$ cat src/rtl/multicycle_control_unit.sv
// Multi-cycle RV32I control unit: sequences fetch/decode/execute/memory/writeback
// with imem, dmem and optional MDU handshakes, retire counting and illegal-instruction trap.
module multicycle_control_unit #(
  parameter int M_EXT     = 0,
  parameter int CNT_WIDTH = 32
) (
  input  logic                 clk,
  input  logic                 rst_n,
  input  logic [6:0]           opcode,
  input  logic [2:0]           funct3,
  input  logic [6:0]           funct7,
  input  logic                 imem_ready,
  input  logic                 dm_ready,
  input  logic                 mdu_done,
  output logic                 imem_req,
  output logic                 ir_write,
  output logic                 ru_write,
  output logic [3:0]           alu_op,
  output logic [2:0]           imm_src,
  output logic [1:0]           alu_a_src,
  output logic                 alu_b_src,
  output logic                 dm_req,
  output logic                 dm_write,
  output logic [2:0]           dm_ctrl,
  output logic [4:0]           br_op,
  output logic [1:0]           ru_data_src,
  output logic                 pc_write,
  output logic                 mdu_start,
  output logic                 retire,
  output logic [CNT_WIDTH-1:0] instret,
  output logic                 illegal_instr
);

  localparam logic [6:0] OP_LUI    = 7'b0110111;
  localparam logic [6:0] OP_AUIPC  = 7'b0010111;
  localparam logic [6:0] OP_JAL    = 7'b1101111;
  localparam logic [6:0] OP_JALR   = 7'b1100111;
  localparam logic [6:0] OP_BRANCH = 7'b1100011;
  localparam logic [6:0] OP_LOAD   = 7'b0000011;
  localparam logic [6:0] OP_STORE  = 7'b0100011;
  localparam logic [6:0] OP_IMM    = 7'b0010011;
  localparam logic [6:0] OP_REG    = 7'b0110011;

  typedef enum logic [2:0] {
    S_IDLE, S_FETCH, S_DECODE, S_EXECUTE, S_MEM, S_MDU_WAIT, S_WRITEBACK, S_TRAP
  } state_t;

  typedef enum logic [3:0] {
    C_ALU_R, C_ALU_I, C_LOAD, C_STORE, C_BRANCH, C_JAL, C_JALR,
    C_LUI, C_AUIPC, C_MDU, C_ILLEGAL
  } class_t;

  state_t               state_reg;
  logic [CNT_WIDTH-1:0] instret_reg;
  class_t               cls;
  logic [2:0]           dec_imm_src;
  logic [1:0]           dec_alu_a_src;
  logic                 dec_alu_b_src;
  logic [3:0]           dec_alu_op;
  logic                 retire_now;
  logic                 mdu_done_gated;
  logic                 datapath_active;

  assign mdu_done_gated = (M_EXT != 0) && mdu_done;
  assign instret        = instret_reg;

  // Instruction class straight from the IR fields; anything unrecognised is illegal.
  always_comb begin
    cls = C_ILLEGAL;
    case (opcode)
      OP_REG: begin
        if (funct7 == 7'b0000000) begin
          cls = C_ALU_R;
        end else if (funct7 == 7'b0100000) begin
          if (funct3 == 3'b000 || funct3 == 3'b101) cls = C_ALU_R;
        end else if (funct7 == 7'b0000001 && M_EXT != 0) begin
          cls = C_MDU;
        end
      end
      OP_IMM: begin
        cls = C_ALU_I;
        if (funct3 == 3'b001 && funct7 != 7'b0000000) cls = C_ILLEGAL;
        if (funct3 == 3'b101 && funct7 != 7'b0000000 && funct7 != 7'b0100000) cls = C_ILLEGAL;
      end
      OP_LOAD:   cls = C_LOAD;
      OP_STORE:  cls = C_STORE;
      OP_BRANCH: cls = (funct3 == 3'b010 || funct3 == 3'b011) ? C_ILLEGAL : C_BRANCH;
      OP_JAL:    cls = C_JAL;
      OP_JALR:   cls = C_JALR;
      OP_LUI:    cls = C_LUI;
      OP_AUIPC:  cls = C_AUIPC;
      default:   cls = C_ILLEGAL;
    endcase
  end

  always_comb begin
    dec_imm_src   = 3'b000;
    dec_alu_a_src = 2'b00;
    dec_alu_b_src = 1'b0;
    dec_alu_op    = 4'b0000;
    case (cls)
      C_ALU_R, C_MDU: dec_alu_op = {funct7[5], funct3};
      C_ALU_I: begin
        dec_alu_b_src = 1'b1;
        dec_alu_op    = (funct3 == 3'b101) ? {funct7[5], funct3} : {1'b0, funct3};
      end
      C_LOAD, C_JALR: dec_alu_b_src = 1'b1;
      C_STORE: begin
        dec_imm_src   = 3'b001;
        dec_alu_b_src = 1'b1;
      end
      C_BRANCH: dec_imm_src = 3'b010;
      C_JAL: begin
        dec_imm_src   = 3'b100;
        dec_alu_a_src = 2'b01;
        dec_alu_b_src = 1'b1;
      end
      C_LUI: begin
        dec_imm_src   = 3'b011;
        dec_alu_a_src = 2'b10;
        dec_alu_b_src = 1'b1;
      end
      C_AUIPC: begin
        dec_imm_src   = 3'b011;
        dec_alu_a_src = 2'b01;
        dec_alu_b_src = 1'b1;
      end
      default: begin
        dec_imm_src   = 3'b000;
        dec_alu_a_src = 2'b00;
        dec_alu_b_src = 1'b0;
        dec_alu_op    = 4'b0000;
      end
    endcase
  end

  assign retire_now = (state_reg == S_EXECUTE && cls == C_BRANCH) ||
                      (state_reg == S_MEM && dm_ready && cls == C_STORE) ||
                      (state_reg == S_WRITEBACK);

  always_ff @(posedge clk or negedge rst_n) begin
    if (!rst_n) begin
      state_reg   <= S_IDLE;
      instret_reg <= '0;
    end else begin
      if (retire_now) instret_reg <= instret_reg + CNT_WIDTH'(1);
      case (state_reg)
        S_IDLE:   state_reg <= S_FETCH;
        S_FETCH:  if (imem_ready) state_reg <= S_DECODE;
        S_DECODE: state_reg <= (cls == C_ILLEGAL) ? S_TRAP : S_EXECUTE;
        S_EXECUTE: begin
          case (cls)
            C_LOAD, C_STORE: state_reg <= S_MEM;
            C_BRANCH:        state_reg <= S_FETCH;
            C_MDU:           state_reg <= S_MDU_WAIT;
            default:         state_reg <= S_WRITEBACK;
          endcase
        end
        S_MEM: begin
          if (dm_ready) state_reg <= (cls == C_STORE) ? S_FETCH : S_WRITEBACK;
        end
        S_MDU_WAIT:  if (mdu_done_gated) state_reg <= S_WRITEBACK;
        S_WRITEBACK: state_reg <= S_FETCH;
        S_TRAP:      state_reg <= S_TRAP;
        default:     state_reg <= S_IDLE;
      endcase
    end
  end

  // Outputs are decoded from the registered state so handshakes are answered in the same cycle.
  assign datapath_active = (state_reg == S_EXECUTE) || (state_reg == S_MEM) ||
                           (state_reg == S_MDU_WAIT) || (state_reg == S_WRITEBACK);

  always_comb begin
    imem_req      = 1'b0;
    ir_write      = 1'b0;
    ru_write      = 1'b0;
    alu_op        = 4'b0000;
    imm_src       = 3'b000;
    alu_a_src     = 2'b00;
    alu_b_src     = 1'b0;
    dm_req        = 1'b0;
    dm_write      = 1'b0;
    dm_ctrl       = 3'b000;
    br_op         = 5'b00000;
    ru_data_src   = 2'b00;
    pc_write      = 1'b0;
    mdu_start     = 1'b0;
    retire        = 1'b0;
    illegal_instr = 1'b0;

    if (state_reg == S_DECODE || datapath_active) begin
      imm_src   = dec_imm_src;
      alu_a_src = dec_alu_a_src;
      alu_b_src = dec_alu_b_src;
    end
    if (datapath_active) alu_op = dec_alu_op;

    case (state_reg)
      S_FETCH: begin
        imem_req = 1'b1;
        ir_write = imem_ready;
      end
      S_EXECUTE: mdu_start = (cls == C_MDU);
      S_MEM: begin
        dm_req   = 1'b1;
        dm_write = (cls == C_STORE);
        dm_ctrl  = funct3;
      end
      S_WRITEBACK: begin
        ru_write = 1'b1;
        case (cls)
          C_LOAD:         ru_data_src = 2'b01;
          C_JAL, C_JALR:  ru_data_src = 2'b10;
          C_MDU:          ru_data_src = 2'b11;
          default:        ru_data_src = 2'b00;
        endcase
      end
      S_TRAP: illegal_instr = 1'b1;
      default: begin
        imem_req = 1'b0;
      end
    endcase

    if (retire_now) begin
      retire   = 1'b1;
      pc_write = 1'b1;
      if (cls == C_JAL || cls == C_JALR) br_op = 5'b10000;
      else if (cls == C_BRANCH)          br_op = {2'b01, funct3};
    end
  end

endmodule
$ cat config.mk
export PLATFORM = asap7
export DESIGN_NAME = multicycle_control_unit
export DESIGN_NICKNAME = d
export VERILOG_FILES = /design/src/rtl/multicycle_control_unit.sv
export SDC_FILE = /design/constraint.sdc
export NUM_CORES = 1
export LEC_CHECK = 0
export BUFFER_PORTS_ARGS = -buffer_cell BUFx3_ASAP7_75t_R
export CAP_MARGIN = 20
export CORE_ASPECT_RATIO = 2
export CORE_MARGIN = 1
export CORE_UTILIZATION = 48
export CORNER = BC
export DETAILED_ROUTE_END_ITERATION = 16
export GPL_TIMING_DRIVEN = 1
export PLACE_DENSITY_LB_ADDON = 0.08
export SETUP_SLACK_MARGIN = 15.0
export SLEW_MARGIN = 25
export SYNTH_ARGS = -nofsm -noshare
export SYNTH_HDL_FRONTEND = slang
export SYNTH_SLANG_ARGS = --single-unit
$ cat constraint.sdc
# times in ps, capacitances in fF
create_clock -name clk -period 269 [get_ports clk]
set_input_delay 26.9 -clock clk [delete_from_list [all_inputs] [get_ports clk]]
set_output_delay 26.9 -clock clk [all_outputs]
set_load 2 [all_outputs]
* After elaboration in Yosys (flattened, before gate mapping)
Cells that the tools add are included.
** Operators by class
- Add/subtract/negate cells :: 1
- Multiply operators :: 0
- Divide/modulo/power cells :: 0
- $lt $le $gt $ge :: 0
- Equal/unequal tests :: 34
- Shift-type cells :: 0
- Mux-type cells :: 36
- Bitwise operators :: 1
- Reductions and logical operators :: 28
** Operators with widths (count)
- $mux W4 :: 9
- $pmux W4 S9 :: 1
- $add A32 B1 Y32 const B :: 1
- $eq A7 B6 Y1 const B :: 4
- $eq A7 B7 Y1 const B :: 3
- $mux W3 :: 6
- $pmux W3 S6 :: 1
- $eq A4 B3 Y1 const B :: 4
- $eq A3 B3 Y1 const B :: 5
- $eq A7 B5 Y1 const B :: 2
- $eq A3 B2 Y1 const B :: 4
- $eq A4 B4 Y1 const B :: 3
- $pmux W3 S4 :: 1
- $reduce_or A2 Y1 :: 6
- $mux W1 :: 10
- $mux W5 :: 2
- $logic_or A1 B1 Y1 :: 9
- $pmux W3 S3 :: 1
- $eq A4 B2 Y1 const B :: 2
- $pmux W4 S2 :: 1
- $eq A7 B2 Y1 const B :: 1
- $logic_not A7 Y1 :: 1
- $ne A7 B6 Y1 const B :: 1
- $reduce_bool A7 Y1 :: 1
- 12 further kinds :: 21
** Word-level totals
- Flip-flop bits (word level) :: 35
- Latch bits :: 0
- RAM bits :: 0
- Bits in read-only memories :: 0
- Bits of input ports :: 22
- Output and inout bits :: 61
- Word-level logic and storage cells :: 102
- Memories :: 0

* Logic depth before layout (Yosys ltp)
Gate-level depths: netlist (run 1).
- Depth after elaboration :: 11
- Mapped depth :: 10
- Gate-level depth less buffers :: 7

* Worst setup path after synthesis (run 1)
No wires, ideal clock.
- Path type :: register to register
- Start point :: register instret_reg[0] (netlist: instret[0])
- End point :: register instret_reg[31] (netlist: instret[31])
- Setup time :: 14.7 ps
- Arrival time :: 246.9 ps
- Required time :: 254.3 ps
- Path slack :: 7.5 ps
- Stages on the path, launching flop included :: 8
- Buffers on the path :: 0
- Period minus slack after synthesis :: 261.5 ps
- Path through :: DFFASRHQNx1 > OR3x1 > OR4x1 > OR5x1 > OR3x1 > OR3x1 > OR4x1 > XNOR2x2
** Between the ends
- Word-level cells in the longest chain between the ends :: 1
** RTL lines
- start, declared :: line 54 : logic [CNT_WIDTH-1:0] instret_reg;
- start signal, assigned :: line 146 : if (retire_now) instret_reg <= instret_reg + CNT_WIDTH'(1);
- $add A32 B1 Y32 :: line 146
Every way passes these cells.
A chain may end at the register's enable or synchronous reset.

* Final worst setup path (run 1)
- Start point :: register instret_reg[0] (netlist: instret[0])
- End point :: register instret_reg[26] (netlist: instret[26])
Same word-level chain as after synthesis.

==> impl_metrics.ini, run 1 <==
[status]
outcome = completed

[critical_path]
cpMostUsedCell = OR5x1
cpMaxStageDelayCell = DFFASRHQNx1
arrival_ps = 282
crit_fanout = 5
crit_path_cell_trace = OR3x1, OR4x1, OR5x1, OR3x2, OR5x1, NOR2x1, XNOR2x2
critPathBufInv = 0
cpPeakStageDelay_ps = 44
path_delay_family = simple AND/OR/NAND/NOR gates
critPathRequiredTime_ps = 296
path_class = flop to flop
start_kind = flop
cp-end-kind = flop

[power_and_ir_drop]
power.density_nw_per_um2 = 15500
p_total_uw = 734
ir_drop_uv = 3360
power.leakage_uw = 0.0292

[global_routing]
grt_busiest_layer = M2
globalRouteTotalUtil_pct = 7.92
grt_use_m2_pct = 16.4
grt_pass1_wl_um = 1170
grt_start_max_net_pins = 36
grt_pass1_vias = 2664
use_m3_pct = 15.9
use_m4_pct = 3.33
grt_overflow_total = 0

[final_layout]
design_area_sq_um = 47.3
drive_gt1_share_pct = 46.5
area_growth_pct = 35.8
num-fill-cells = 421
fin_nets = 410
largest_reg_flops = 32
final-instance-count-excl-fill = 477
diodes = 0

[routing]
drt-total-wl_um = 730
avgRoutedWirePerCell_um = 1.53
drtAntennaViolNets = 0
drc = 0
dr.first_iter.drc_count = 30
drt_pass1_iterations = 2
vias = 2776
vias_per_cell = 5.82

[die]
ios = 83
dieArea_sq_um = 113
core_area_sq_um = 70.6
num_rows = 44
die_w_um = 8.02
start_util_pct = 49.3
die_h_um = 14.0

[sta]
finalSetupViolCount = 0
max_freq_ghz = 3.93
tightest_slew_ps = 87.4
setup_ws_ps = 14.6
slew_headroom_pct = 72.7
rsz0062_at_grt = true
min_period_over_period_pct = 94.6
setup_tns_ps = 0
skew_ps = 2.61
finalHoldViolCount = 0
fin_crit_ps = 254
slew_violations = 0

[yosys]
postSynthRegisterBits = 35
synth_ff_type = DFFASRHQNx1
ys_top_cells_by_area = DFFASRHQNx1, XNOR2x2, AND2x2
yosysMostFrequentCell = INVx1
postSynthAreaPerCell_sq_um = 0.133
ys_seq_area_share_pct = 38.1
async_flop_share_pct = 100
syn_area_sq_um = 34.8
ys_warn_count = 1
yosysUniqueCellTypes = 32
yosys-top-cells-count = INVx1, DFFASRHQNx1, AND2x2, XNOR2x2, OR3x1
yosys.area.top_type = DFFASRHQNx1
synth_top_area_share_pct = 38.1
syn_inst = 262

[hold_path]
hold_path_class = primary input to async pin

[placed_design]
port-buffer-count = 80
gp_congestion = 0.541
post_dp_cell_area_sq_um = 45.7
hpwlAfterDp_um = 588
pre_cts_slack_ps = 10.8
numPlacedInstances = 462

[cts]
cts_sinks = 35
cts-buffers-inserted = 5
cts.clk_slew.worst_paths_ps = 15
clock_path_buffers = 2
cts_max_level = 2
cts_tree = done
clk_latency_ps = 41
root_buffer = BUFx4

[run]
drv_cap = 0
## cell type report
cell class	count	area [sq um]	area share (%)
Clock buffer	8	0.933	1.97
Inverter	46	2.06	4.35
Multi-Input combinational cell	169	18.6	39.3
Sequential cell	35	13.3	28.1
Tap cell	88	2.57	5.43
Tie cell	36	1.57	3.33
Timing Repair Buffer	95	8.30	17.6
## layer usage
layer | wire length, um | up-vias
M7 | 0 | -
M6 | 0 | 0
M5 | 39 | 0
M4 | 63 | 54
M3 | 371 | 168
M2 | 256 | 1477
M1 | - | 1077
## final timing paths
kind | from | to | slack (ps) | cells past startpoint
hold / removal | rst_n | instret[14] | 2 | 2
setup reg to reg | instret[0] | instret[26] | 15 | 7
setup / recovery | instret[0] | instret[26] | 15 | 7
max in group asynchronous | rst_n | instret[1] | 244 | 2
min in group clk | imem_ready | state_reg[2] | 19 | 3
hold reg to reg | instret[19] | instret[19] | 47 | 2
## logic make-up after synthesis
| logic type | count (synthesis) | synth area share [%] |
|---|---|---|
| AO/OA/AOI/OAI | 30 | 9.77 |
| XOR/XNOR | 30 | 14.0 |
| buffers and inverters | 56 | 8.30 |
| flip-flops | 35 | 38.1 |
| other | 2 | 0.251 |
| AND/OR/NAND/NOR | 109 | 29.5 |
## worst register-to-register path, stage delays in order (launching register included)
cell and delay, ps:
DFFASRHQNx1 44, OR3x1 29, OR4x1 31, OR5x1 34, OR3x2 32, OR5x1 40, NOR2x1 11, XNOR2x2 22
## stage by stage
| stage | hold WS, ps | utilization, % |
|---|---|---|
| 2_1_floorplan | 10.0 | - |
| 5_1_grt | 6.09 | 67.0 |
| 4_1_cts | 7.03 | 66.7 |
| 6_report | 1.53 | 67.0 |
| 3_3_place_gp | 39.0 | 64.8 |
| 3_5_place_dp | 39.1 | 64.8 |
## layout by cell type, fill, tap and decap left out, types with 3 or more instances in the layout
cell type	synthesis	layout
BUFx3	3	94
INVx1	44	43
DFFASRHQNx1	35	35
TIEHIx1	1	35
AND2x2	25	25
XNOR2x2	25	25
OR3x1	20	19
OR4x1	15	15
OA21x2	11	11
AND3x1	10	10
NOR2x1	10	10
OR2x2	9	9
AO21x1	7	7
AND5x1	5	5
NAND2x1	5	5
OR5x1	5	5
BUFx4	0	5
XNOR2x1	4	4
INVx2	2	3
AND4x1	3	3
OAI21x1	3	3
## where the power goes
group	total, uW	switching [uW]	leakage, uW	internal, uW
combinational	388	188	0.0246	200
clock	145	62.6	0.000728	82.4
sequential	201	21.7	0.00382	179
## repair_timing
item | in CTS | in global routing
resized for setup | 1 | 0
setup endpoints to repair | 11 | 8
endpoints found under the hold margin | 35 | 0
hold buffers | 1 | 0
pin swaps | 1 | 4
setup buffers | 4 | 2
No activity file was read; power rests on OpenSTA's default activity.
==> inputs of run 2 (changes only) <==
--- a/config.mk
+++ b/config.mk
@@ -13,6 +13,7 @@
 export CORNER = BC
 export DETAILED_ROUTE_END_ITERATION = 16
 export GPL_TIMING_DRIVEN = 1
+export MAX_ROUTING_LAYER = M5
 export PLACE_DENSITY_LB_ADDON = 0.08
 export SETUP_SLACK_MARGIN = 15.0
 export SLEW_MARGIN = 25
==> run 2 against run 1 <==
  * Combinational power decreased by 1%
  * Worst setup slack improved by 0.15 ps
  * Fmax about the same
  * Global-route usage increased by 2.3 points
  * Register-to-register slack about the same
  * Clock skew decreased by 0.15 ps
  * Sequential share of layout area increased by 0.052 points
  * Wire length decreased by 1.1%
  * Flip-flop and latch count unchanged
  * Die area unchanged
  * Largest power group unchanged
==> impl_metrics.ini, run 2 (synthesis results as in run 1) <==
[power_and_ir_drop]
power.leakage_uw = 0.0291
ir_drop_uv = 3240
power.density_nw_per_um2 = 15500
p_total_uw = 729

[die]
core_area_sq_um = 70.6
num_rows = 44
ios = 83
dieArea_sq_um = 113
die_h_um = 14.0
die_w_um = 8.02
start_util_pct = 49.3

[critical_path]
arrival_ps = 281
r2r_end = instret[26]
cpMostUsedCell = OR5x1
path_delay_family = simple AND/OR/NAND/NOR gates
reg2reg_from = instret[1]
cp-end-kind = flop
cpPeakStageDelay_ps = 44
rrSetupSlack_ps = 15
path_class = flop to flop
worstRegToRegCells = 7
crit_fanout = 5
crit_start = instret[1]
critPathRequiredTime_ps = 296
start_kind = flop
crit_path_cell_trace = OR3x1, OR4x1, OR5x1, OR3x2, OR5x1, NOR2x1, XNOR2x2
critPathBufInv = 0
cpMaxStageDelayCell = DFFASRHQNx1

[cts]
cts-buffers-inserted = 5
clk_latency_ps = 41
cts_max_level = 2
cts_sinks = 35
cts.clk_slew.worst_paths_ps = 15
cts_tree = done
root_buffer = BUFx4
clock_path_buffers = 2

[status]
outcome = completed

[global_routing]
grt_pass1_wl_um = 1170
globalRouteTotalUtil_pct = 10.3
grt_overflow_total = 0
grt_start_max_net_pins = 36
grt_pass1_vias = 2685

[routing]
drt-total-wl_um = 722
drtAntennaViolNets = 0
vias = 2771
vias_per_cell = 5.82
avgRoutedWirePerCell_um = 1.52
dr.first_iter.drc_count = 49
drc = 0
drt_pass1_iterations = 2

[placed_design]
port-buffer-count = 80
hpwlAfterDp_um = 585
gp_congestion = 0.569
post_dp_cell_area_sq_um = 45.7
pre_cts_slack_ps = 10.7

[sta]
skew_ps = 2.47
tightest_slew_ps = 76.6
whs_ps = 5.74
slew_violations = 0
fin_crit_ps = 254
finalSetupViolCount = 0
setup_tns_ps = 0
slew_headroom_pct = 76.1
rsz0062_at_grt = true
setup_ws_ps = 14.8
max_freq_ghz = 3.93
finalHoldViolCount = 0
min_period_over_period_pct = 94.5

[final_layout]
seq_area_sq_um = 13.3
largest_reg_flops = 32
area_growth_pct = 35.6
multiInputGateArea_sq_um = 18.6
drive_gt1_share_pct = 46.4
num-fill-cells = 420
design_area_sq_um = 47.2
diodes = 0
fin_nets = 409
final_cell_mix = BUFx3, INVx1, DFFASRHQNx1, TIEHIx1
mostFrequentLayoutCell = BUFx3

[hold_path]
hold_path_class = primary input to async pin

[run]
drv_cap = 0
==> run 2: worst reg2reg max path, delay by kind of cell (launching register included) <==
kind / cells / stage delay [ps]
DFF: 1 / 44
xor gates and xnor gates: 1 / 22
and+or+nand+nor: 6 / 175
==> run 2: per-layer routing <==
layer / track usage (%) / wire length (um) / vias up
M1: - / - / 1075
M3: 15.9 / 365 / 176
M7: - / 0 / -
M2: 17.4 / 268 / 1465
M6: - / 0 / 0
M5: 2.86 / 37 / 0
M4: 2.28 / 51 / 55
==> run 2: worst max-delay path by stage <==
stage / slack [ps] / cells past startpoint / end
2_1_floorplan: 16 / 7 / instret[26]
3_3_place_gp: 14 / 7 / instret[26]
3_5_place_dp: 11 / 7 / instret[26]
4_1_cts: 15 / 7 / instret[26]
5_1_grt: 10 / 7 / instret[26]
6_report: 15 / 7 / instret[26]
==> run 2: repair_timing <==
action	in CTS	in global routing
hold buffers	1	0
hold endpoints to repair	35	0
gates resized for setup	1	0
setup buffers	4	1
pin swaps	1	7
cloned	0	0
setup endpoints to repair	11	8
==> run 2: power breakdown <==
part           total (uW)  leakage (uW)  internal, uW  switching [uW]
Combinational         384        0.0245           197             187
Sequential            201       0.00382           179            22.0
Clock                 144      0.000728          82.4            62.1
==> run 2: through the flow <==
stage | util [%] | instances
after floorplan | - | 296
after global placement | 64.8 | 462
after detailed placement | 64.8 | 462
after CTS | 66.7 | 475
after global routing | 66.8 | 476
final | 66.8 | 476
==> run 2: final cells by class <==
class | instances | share of cell area [%]
clock buffer | 8 | 1.98
inverter | 46 | 4.36
multi-input combinational | 169 | 39.4
sequential | 35 | 28.1
tap | 88 | 5.44
tie | 36 | 3.34
timing repair buffer | 94 | 17.4
==> inputs of run 3 (changes only) <==
--- a/config.mk
+++ b/config.mk
@@ -8,7 +8,7 @@
 export BUFFER_PORTS_ARGS = -buffer_cell BUFx3_ASAP7_75t_R
 export CAP_MARGIN = 20
 export CORE_ASPECT_RATIO = 2
-export CORE_MARGIN = 1
+export CORE_MARGIN = 1.5
 export CORE_UTILIZATION = 48
 export CORNER = BC
 export DETAILED_ROUTE_END_ITERATION = 16
==> run 3 against run 2 <==
  * Utilization is 0.30 points higher
  * Combinational power is 6.5% higher
  * Fmax is 0.26% higher
  * Critical path depth stayed put
  * Clock skew is 0.28 ps lower
  * Critical path type unchanged
  * Largest power group unchanged
  * Via count is 0.87% lower
==> impl_metrics.ini, run 3 (synthesis results as in run 1) <==
[status]
outcome = completed

[sta]
min_period_over_period_pct = 94.3
fin_crit_ps = 254
slew_violations = 0
max_freq_ghz = 3.94
skew_ps = 2.18
finalHoldViolCount = 0
rsz0062_at_grt = true
setup_tns_ps = 0
finalSetupViolCount = 0
slew_headroom_pct = 75.2
tightest_slew_ps = 79.3

[critical_path]
start_kind = flop
critPathRequiredTime_ps = 297
path_delay_family = simple AND/OR/NAND/NOR gates
r2r_end = instret[26]
cpMostUsedCell = OR5x1
cpPeakStageDelay_ps = 46
cpMaxStageDelayCell = DFFASRHQNx1
rrSetupSlack_ps = 15
crit_start = instret[2]
reg2reg_from = instret[2]
worstRegToRegCells = 7
critPathBufInv = 0
cp-end-kind = flop
crit_path_cell_trace = OR3x1, OR4x1, OR5x1, OR3x2, OR5x1, NOR2x1, XNOR2x2
path_class = flop to flop
arrival_ps = 281
crit_fanout = 6

[die]
dieArea_sq_um = 136
num_rows = 44
die_w_um = 9.02
ios = 83
die_h_um = 15.0
core_area_sq_um = 71.2
start_util_pct = 48.9

[routing]
drc = 0
avgRoutedWirePerCell_um = 1.69
drt-total-wl_um = 809
topRoutingLayerUsed = M5
vias_per_cell = 5.72
dr.first_iter.drc_count = 34
drt_pass1_iterations = 2
drtAntennaViolNets = 0
vias = 2747
wl_m3_um = 476
wl_m2_um = 225
route.m4.wl_um = 48

[global_routing]
grt_overflow_total = 0
grt_start_max_net_pins = 36
grt_pass1_wl_um = 1280
globalRouteTotalUtil_pct = 9.86
grt_pass1_vias = 2750

[placed_design]
port-buffer-count = 80
gp_congestion = 0.618
hpwlAfterDp_um = 680
numPlacedInstances = 461

[final_layout]
final_cell_mix = BUFx3, INVx1, DFFASRHQNx1, TIEHIx1, XNOR2x2
fin_nets = 413
mostFrequentLayoutCell = BUFx3
area_growth_pct = 37.4
drive_gt1_share_pct = 47.4
num-fill-cells = 447
final-instance-count-excl-fill = 480
diodes = 0
largest_reg_flops = 32

[power_and_ir_drop]
p_comb_share_pct = 54.2
p_switching_uw = 283
p_int_uw = 471
ir_drop_uv = 3600
power.leakage_uw = 0.0299
switching_share_pct = 37.5
pwr-share-seq_pct = 26.8
power.density_nw_per_um2 = 15800
clock_power_share_pct = 18.9

[cts]
cts_sinks = 35
cts-buffers-inserted = 5
cts_max_level = 2
clk_latency_ps = 41
clock_path_buffers = 2
root_buffer = BUFx4
cts_tree = done
cts.clk_slew.worst_paths_ps = 15

[run]
drv_cap = 0

[hold_path]
hold_path_class = primary input to async pin
-- run 3: cell count changes in the layout (fill, tap and decap cells not counted) --
cell	change
BUFx2	+1
BUFx6f	+1
BUFx8	-2
AND5x2	+1
BUFx3	+3
AND5x1	-1
AND2x4	+1
AND2x2	-1
INVx4	+1
INVx1	-1
BUFx12	+1
-- run 3: per-stage QoR --
stage | instance area (sq um) | hold WS, ps | utilization (%) | setup slack [ps] | power (uW)
2_1_floorplan | 36.3 | 10.0 | - | 15.5 | 474
3_3_place_gp | 45.6 | 38.5 | 64.1 | 10.0 | 578
3_5_place_dp | 45.6 | 38.5 | 64.1 | 7.52 | 580
4_1_cts | 47.2 | 5.27 | 66.3 | 9.02 | 744
5_1_grt | 47.8 | 4.52 | 67.1 | 9.35 | 781
6_report | 47.8 | 5.02 | 67.1 | 15.4 | 755
-- run 3: layout make-up --
cell class	count	area, sq um	share of cell area, %
multi-input combinational	169	18.8	39.3
sequential	35	13.3	27.8
timing repair buffer	98	8.62	18.0
tap	88	2.57	5.37
inverter	46	2.10	4.39
tie	36	1.57	3.29
clock buffer	8	0.889	1.86
-- run 3: timing repair --
action                                  in CTS  in global routing
hold endpoints to repair                    35                  0
gates resized for setup                      5                  4
pin swaps                                    6                 12
endpoints found under the setup margin      18                 17
hold buffers                                 1                  0
setup buffers                                6                  4
-- run 3: power by group through the flow --
| stage | Clock, uW | Combinational (uW) | Sequential, uW |
|---|---|---|---|
| detailed placement | 0 | 371 | 209 |
| finish | 143 | 409 | 202 |
| CTS | 144 | 397 | 202 |
| global placement | 0 | 370 | 208 |
| global route | 150 | 426 | 204 |
| floorplan | 0 | 271 | 203 |
-- run 3: how the worst max path moves through the flow --
stage / endpoint / cells past startpoint
6_report: instret[26] / 7
4_1_cts: instret[26] / 7
2_1_floorplan: instret[26] / 7
3_5_place_dp: instret[26] / 7
5_1_grt: instret[26] / 7
3_3_place_gp: instret[26] / 7
-- run 3: routing by layer --
layer / global-route usage, % / vias up
M7: - / -
M6: - / 0
M5: 4.48 / 0
M4: 1.74 / 56
M3: 18.1 / 142
M2: 11.8 / 1467
M1: - / 1082
